### src/rtl/instruction_fetch_unit.sv
// Instruction fetch unit: drives the ROM word address, captures returned words and buffers
// {pc, instr} pairs for decode. Optional misaligned-redirect trap enabled by FETCH_MISALIGN_TRAP_EN.
module instruction_fetch_unit #(
  parameter logic [31:0] RESET_PC  = 32'h0000_0000,
  parameter int          BUF_DEPTH = 2
) (
  input  logic        clk,
  input  logic        reset,
  output logic [31:0] imem_addr_out,
  input  logic [31:0] imem_instr_in,
  input  logic        redirect_valid_in,
  input  logic [31:0] redirect_pc_in,
  output logic        instr_valid_out,
  output logic [31:0] instr_out,
  output logic [31:0] instr_pc_out,
  output logic        instr_misalign_out,
  input  logic        instr_ready_in
);

  localparam int PW = (BUF_DEPTH > 1) ? $clog2(BUF_DEPTH) : 1;
  localparam int CW = $clog2(BUF_DEPTH + 1);

  logic [31:0]          fetch_pc;
  logic [31:0]          inflight_pc;
  logic                 inflight;
  logic [31:0]          buf_pc    [BUF_DEPTH];
  logic [31:0]          buf_instr [BUF_DEPTH];
  logic [BUF_DEPTH-1:0] buf_mis;
  logic [PW-1:0]        head;
  logic [PW-1:0]        tail;
  logic [CW-1:0]        count;
  logic [CW:0]          occupancy;
  logic                 pop;
  logic                 push;
  logic                 issue;
  logic                 halted;
  logic                 marker_pending;
  logic [31:0]          marker_pc;
  logic [31:0]          push_pc;
  logic [31:0]          push_instr;
  logic                 push_mis;

  function automatic logic [PW-1:0] next_ptr(input logic [PW-1:0] p);
    return (p == PW'(BUF_DEPTH - 1)) ? '0 : p + 1'b1;
  endfunction

`ifdef FETCH_MISALIGN_TRAP_EN
  typedef enum logic {RUN, HALT} fetch_state_t;
  fetch_state_t state, state_next;

  // A misaligned redirect parks the unit in HALT and queues one marker entry for next cycle.
  always_ff @(posedge clk) begin
    if (reset) begin
      state          <= RUN;
      marker_pending <= 1'b0;
      marker_pc      <= '0;
    end else begin
      state          <= state_next;
      marker_pending <= redirect_valid_in && (redirect_pc_in[1:0] != 2'b00);
      marker_pc      <= redirect_pc_in;
    end
  end

  always_comb begin
    state_next = state;
    if (redirect_valid_in)
      state_next = (redirect_pc_in[1:0] != 2'b00) ? HALT : RUN;
  end

  assign halted = (state == HALT);
`else
  logic unused_low_bits;
  assign unused_low_bits = ^redirect_pc_in[1:0];
  assign halted          = 1'b0;
  assign marker_pending  = 1'b0;
  assign marker_pc       = '0;
`endif

  assign pop       = instr_valid_out && instr_ready_in;
  assign occupancy = (CW+1)'(count) - (CW+1)'(pop) + (CW+1)'(inflight);
  assign issue     = !redirect_valid_in && !halted && (occupancy < (CW+1)'(BUF_DEPTH));

  // The marker and a returning word never coincide: HALT blocks issue, so inflight is clear.
  assign push       = inflight || marker_pending;
  assign push_pc    = marker_pending ? marker_pc : inflight_pc;
  assign push_instr = marker_pending ? 32'h0000_0013 : imem_instr_in;
  assign push_mis   = marker_pending;

  always_ff @(posedge clk) begin
    if (reset) begin
      fetch_pc    <= {RESET_PC[31:2], 2'b00};
      inflight    <= 1'b0;
      inflight_pc <= '0;
      head        <= '0;
      tail        <= '0;
      count       <= '0;
      buf_mis     <= '0;
      for (int i = 0; i < BUF_DEPTH; i++) begin
        buf_pc[i]    <= '0;
        buf_instr[i] <= '0;
      end
    end else if (redirect_valid_in) begin
      fetch_pc <= {redirect_pc_in[31:2], 2'b00};
      inflight <= 1'b0;
      head     <= '0;
      tail     <= '0;
      count    <= '0;
    end else begin
      inflight <= issue;
      if (issue) begin
        inflight_pc <= fetch_pc;
        fetch_pc    <= fetch_pc + 32'd4;
      end
      if (push) begin
        buf_pc[tail]    <= push_pc;
        buf_instr[tail] <= push_instr;
        buf_mis[tail]   <= push_mis;
        tail            <= next_ptr(tail);
      end
      if (pop)
        head <= next_ptr(head);
      count <= count + CW'(push) - CW'(pop);
    end
  end

  assign imem_addr_out      = fetch_pc;
  assign instr_valid_out    = (count != '0);
  assign instr_out          = buf_instr[head];
  assign instr_pc_out       = buf_pc[head];
  assign instr_misalign_out = buf_mis[head];

endmodule

### config.mk
export PLATFORM = ihp-sg13g2
export DESIGN_NAME = instruction_fetch_unit
export DESIGN_NICKNAME = d
export VERILOG_FILES = /design/src/rtl/instruction_fetch_unit.sv
export SDC_FILE = /design/constraint.sdc
export NUM_CORES = 1
export LEC_CHECK = 0
export BUFFER_PORTS_ARGS = -buffer_cell sg13g2_buf_2
export CORE_ASPECT_RATIO = 1.25
export CORE_MARGIN = 18
export CORE_UTILIZATION = 50
export CTS_BUF_LIST = sg13g2_buf_8 sg13g2_buf_16
export DETAILED_ROUTE_END_ITERATION = 7
export GPL_ROUTABILITY_DRIVEN = 1
export PLACE_DENSITY = 0.71
export SLEW_MARGIN = 30
export SYNTH_ARGS = -nofsm -noshare
export SYNTH_HDL_FRONTEND = slang
export SYNTH_SLANG_ARGS = --single-unit
export TNS_END_PERCENT = 30
### constraint.sdc
create_clock -name clk -period 2.5 [get_ports clk]
set_clock_uncertainty 0.05 [all_clocks]
set_input_delay 0.25 -clock clk [delete_from_list [all_inputs] [get_ports clk]]
set_output_delay 0.25 -clock clk [all_outputs]
set_load 0.05 [all_outputs]
Word level (Yosys, flattened, before mapping)
Memories as Yosys holds them, arrays and structs flattened. A register that Yosys moved wholly into a read port is not among the register bits.
Index checks and enable logic that the tools add are counted.
W data, S select, Z words.
Word-level totals
  register bits: 71
  bits in writable memories: 128
  input port bits: 68
  output and inout port bits: 98
  logic and storage cells: 59
  memories: 2
Memory list
  buf_instr: words 2, bits a word 32, rd ports 1, clocked after Yosys merged registers in 1, write ports 2, line 27  | logic [31:0] buf_instr [BUF_DEPTH];
  buf_pc: words 2, bits a word 32, rd ports 1, clocked after Yosys merged registers in 1, write ports 2, line 26  | logic [31:0] buf_pc [BUF_DEPTH];
Operators by class
  $add $sub $neg: 7
  order comparisons: 4
  multiplexer cells: 24
  bitwise operators: 3
  reduce and logical (&&, ||, !) cells: 11
Operators by type and width (number)
  $mux W32: 4
  $reduce_or A32 Y1: 2
  $add A32 B3 Y32 const B: 1
  $mux W1: 19
  $lt A1 B2 Y1 const B: 2
  $reduce_and A2 Y1: 2
  $reduce_bool A2 Y1: 2
  $add A3 B1 Y3: 1
  $logic_and A1 B1 Y1: 3
  $lt A3 B2 Y1 const B: 1
  $sub A2 B1 Y3: 1
  $add A1 B1 Y1 const B: 2
  $add A2 B1 Y2: 1
  $and A2 B2 Y2: 1
  $not A2 Y2: 1
  $reduce_or A2 Y1: 1
  $sub A2 B1 Y2: 1
  $demux W1 S1: 1
  $ge A1 B1 Y1 const B: 1
  $logic_not A1 Y1: 1
  $not A1 Y1: 1

Depth between registers and ports, before layout
  depth in word-level cells: 8
  depth in mapped cells: 8
  mapped depth without buffers: 5

Worst setup path after synthesis
No wires, ideal clock.
  kind: register -> register
  from: register fetch_pc[4], in the netlist imem_addr_out[4]
  to: register fetch_pc[28], in the netlist imem_addr_out[28]
  setup time: 0.135 ns
  arrival time: 1.362 ns
  required time: 2.315 ns
  setup slack: 0.953 ns
  stages on the path, launching flop included: 9
  path buffers: 3
  clock period less this slack: 1.547 ns
  cells stage by stage: dfrbpq_1 -> and4_1 -> buf_4 -> nand4_1 -> buf_4 -> nor3_2 -> buf_8 -> a21oi_2 -> nor4_2
Between the ends
  longest elaborated chain between the ends: 3
Ends and longest elaborated chain
  from (decl): line 23  | logic [31:0] fetch_pc;
  from (signal assigned): line 91  | fetch_pc <= {RESET_PC[31:2], 2'b00};
  from (signal assigned): line 103  | fetch_pc <= {redirect_pc_in[31:2], 2'b00};
  from (signal assigned): line 112  | fetch_pc <= fetch_pc + 32'd4;
  $add A32 B3 Y32: line 112
  $mux W32: line 110  | if (issue) begin
  $mux W32: line 102  | end else if (redirect_valid_in) begin
No other way between the ends. The select of a mux whose other input is x is not followed.
A chain may end at the register's enable or synchronous reset.

==> metrics.txt <==
Data arrival, critical path between 1500 and 2000 ps; global-route wire length before repair 48.67 mm; initial antenna violation count 0; vias in the first global route 7559; total grt overflow 0; Hold Path Class input pin to flop; clock latency on the worst-skew pair between 300 and 400 ps; Period minus WS final 1899 ps; Fmax ~0.53 GHz; Non-Filler Instances 1315; Reg-to-Reg Start imem_addr_out[4]$_SDFFE_PP0P_; setup bufs post-CTS 0; Slew Limit Fails 0; DRT Pass-1 Iters 5; Crit Path Class flop to primary output; VDD IR-drop max about 0.0066 V; DRC errors left 0; die area ~46000 um^2; R2R depth 7; Initial Util between 50 and 60%; final setup margin between 600 and 700 ps; WHS 22.74 ps; Via density roughly 5.4; Port Buffers ~160; worst-path maximum fanout 8; share of cells above drive strength 1 17.26%; layout net count between 1000 and 1500; Cell variety after synth 33; GRT Overall Usage under 10%; hold depth 3; Die H between 200 and 250 um; fin area around 21000 um^2; max-capacitance violation count 0; hold path startpoint imem_instr_in[12]; RR Endpoint imem_addr_out[24]$_SDFFE_PP0P_; Metal4 WL post-DR between 400 and 500 um; Core Region 31420 um^2; Synth top cells by count 192 x dfrbpq_1, 137 x inv_1, 125 x a22oi_1; Pleak 785.1 nW; #FFs+latches synth about 190; Req. time, crit path between 2000 and 2500 ps; total negative setup slack 0 ps; Seq/Total Area, Yosys between 50% and 60%; Avg WL per Cell approximately 23 um; Slew headroom 83.19%; Mapped Avg Cell Area roughly 18 um^2; top post-synthesis cells by area dfrbpq_1 58%, a22oi_1 8.4%, mux2_1 7.1%; unrepaired setup endpoints after global routing false; Metal3 routed WL 13.68 mm; startpoint types flop; clock root cell buf_8; tap cells 0; Metal2 wire length around 17 mm; DP Area approximately 19000 um^2; outcome finished, violations left; Final ANT Viol Nets 0; Die X roughly 200 um; DP HPWL 23.14 mm; area leader, netlist dfrbpq_1; endpoints failing setup 0; failing checks fanout limit; synth-to-layout area growth 29.40%; share of the synthesized area in the top cell type 58.49%; Post-Synthesis Cells roughly 880; CTS tree done; Worst Setup End Kind primary output; dpl cells about 1200; max-fanout violation count 1; Worst R2R Setup Slack between 700 and 800 ps; CTS H-tree depth 5; final hold vios 0; CTS max path bufs 3; Worst Hold End buf_instr[0][12]$_SDFFCE_PN0P_; io pins roughly 170; Placement Setup Slack 600.9 ps; Slew @ Worst Pin roughly 420 ps; top_reg_cell synth dfrbpq_1; Routed WL a little over 30 mm; period utilization between 70% and 80%; total vias in the final route around 7100; row cnt 52; CTS buffer count 49; Ys Warns 1; Cell Area, Synth approximately 16000 um^2; clk sink count 192; n_diodes 0; clock slew at reported path FFs 30 ps; initial DRC count between 200 and 300; cell with the most instances after synthesis dfrbpq_1; routability cong. around 0.55; largest net degree at the start of global routing 17; Power Dens Cells around 360 nW/um^2
[state kept, by name, indices dropped and copies added, names as in the netlist, named ones only]
| signal | flops |
|---|---|
| buf_instr | 64 |
| buf_mis | 2 |
| buf_pc | 60 |
| count | 2 |
| head | 1 |
| imem_addr_out | 30 |
| inflight | 1 |
| inflight_pc | 30 |
| tail | 1 |
[per-layer routing]
layer   vias up  track usage (%)  part of all wire, %
Metal4        2                0                  1.4
Metal5        -                0               0.0065
Metal2     3190            22.96                   54
Metal1     3825                -                    -
Metal3       68            13.89                   45
[critical path, stage by stage (launching register included)]
cell and delay, ps:
dfrbpq_1 310, buf_1 270, buf_1 290, mux2_1 220, buf_2 140
[cell usage in the layout, fill, tap and decap left out, types with 16 or more instances in the layout]
master and instances:
buf_2 162, buf_8 33, inv_1 137, dlygate4sd3_1 22, nor2_1 23, mux2_1 63
o21ai_1 24, buf_1 80, a21oi_1 56, a22oi_1 125, tiehi 192, xnor2_1 21
dfrbpq_1 192, buf_16 16, nand2_1 73
[worst max path at each step]
stage                                     endpoint  slack [ps]  cells after the start                     startpoint
CTS                               instr_pc_out[26]         560                      4                           flop
floorplan           imem_addr_out[28]$_SDFFE_PP0P_         950                      8  imem_addr_out[4]$_SDFFE_PP0P_
global route                      instr_pc_out[26]         450                      4                           flop
finish                            instr_pc_out[26]         600                      4                           flop
detailed placement   buf_instr[0][6]$_SDFFCE_PN0P_         600                      9              redirect_valid_in
global placement    buf_instr[1][21]$_SDFFCE_PN0P_         630                      8              redirect_valid_in
[repair_timing]
| item | 4_1_cts | 5_1_grt |
|---|---|---|
| hold endpoints to repair | 34 | 0 |
| resized for setup | 0 | 0 |
| hold buffers | 22 | 0 |
[metrics by stage]
step / power, mW / util [%]
after floorplan: 4.581 / -
after global placement: 4.716 / 60.31
after detailed placement: 4.722 / 60.31
after CTS: 7.562 / 66.25
after global routing: 7.735 / 66.25
final: 7.534 / 66.25
[report_power, final]
group	internal (mW)	switching (mW)
Sequential	4.25	0.0524
Combinational	0.139	0.267
Clock	1.90	0.923
[final cells by class]
type / count / area (um^2)
Clock buffer: 49 / 1504
Fill cell: 1539 / 10610
Inverter: 137 / 745.7
Multi-Input combinational cell: 477 / 5325
Sequential cell: 192 / 9406
Tie cell: 196 / 1422
Timing Repair Buffer: 264 / 2410
[kinds of logic (layout without fill, tap and decap cells)]
| group | after synthesis | after routing | share of synthesized area (%) |
|---|---|---|---|
| AO/OA/AOI/OAI | 212 | 212 | 13.58 |
| buffers and inverters | 210 | 450 | 8.327 |
| flip-flops | 192 | 192 | 58.49 |
| AND/OR/NAND/NOR | 179 | 179 | 10.32 |
| multiplexers | 63 | 63 | 7.109 |
| XOR/XNOR | 23 | 23 | 2.076 |
| other | 2 | 196 | 0.09027 |
Power figures use the tool's default switching activity.
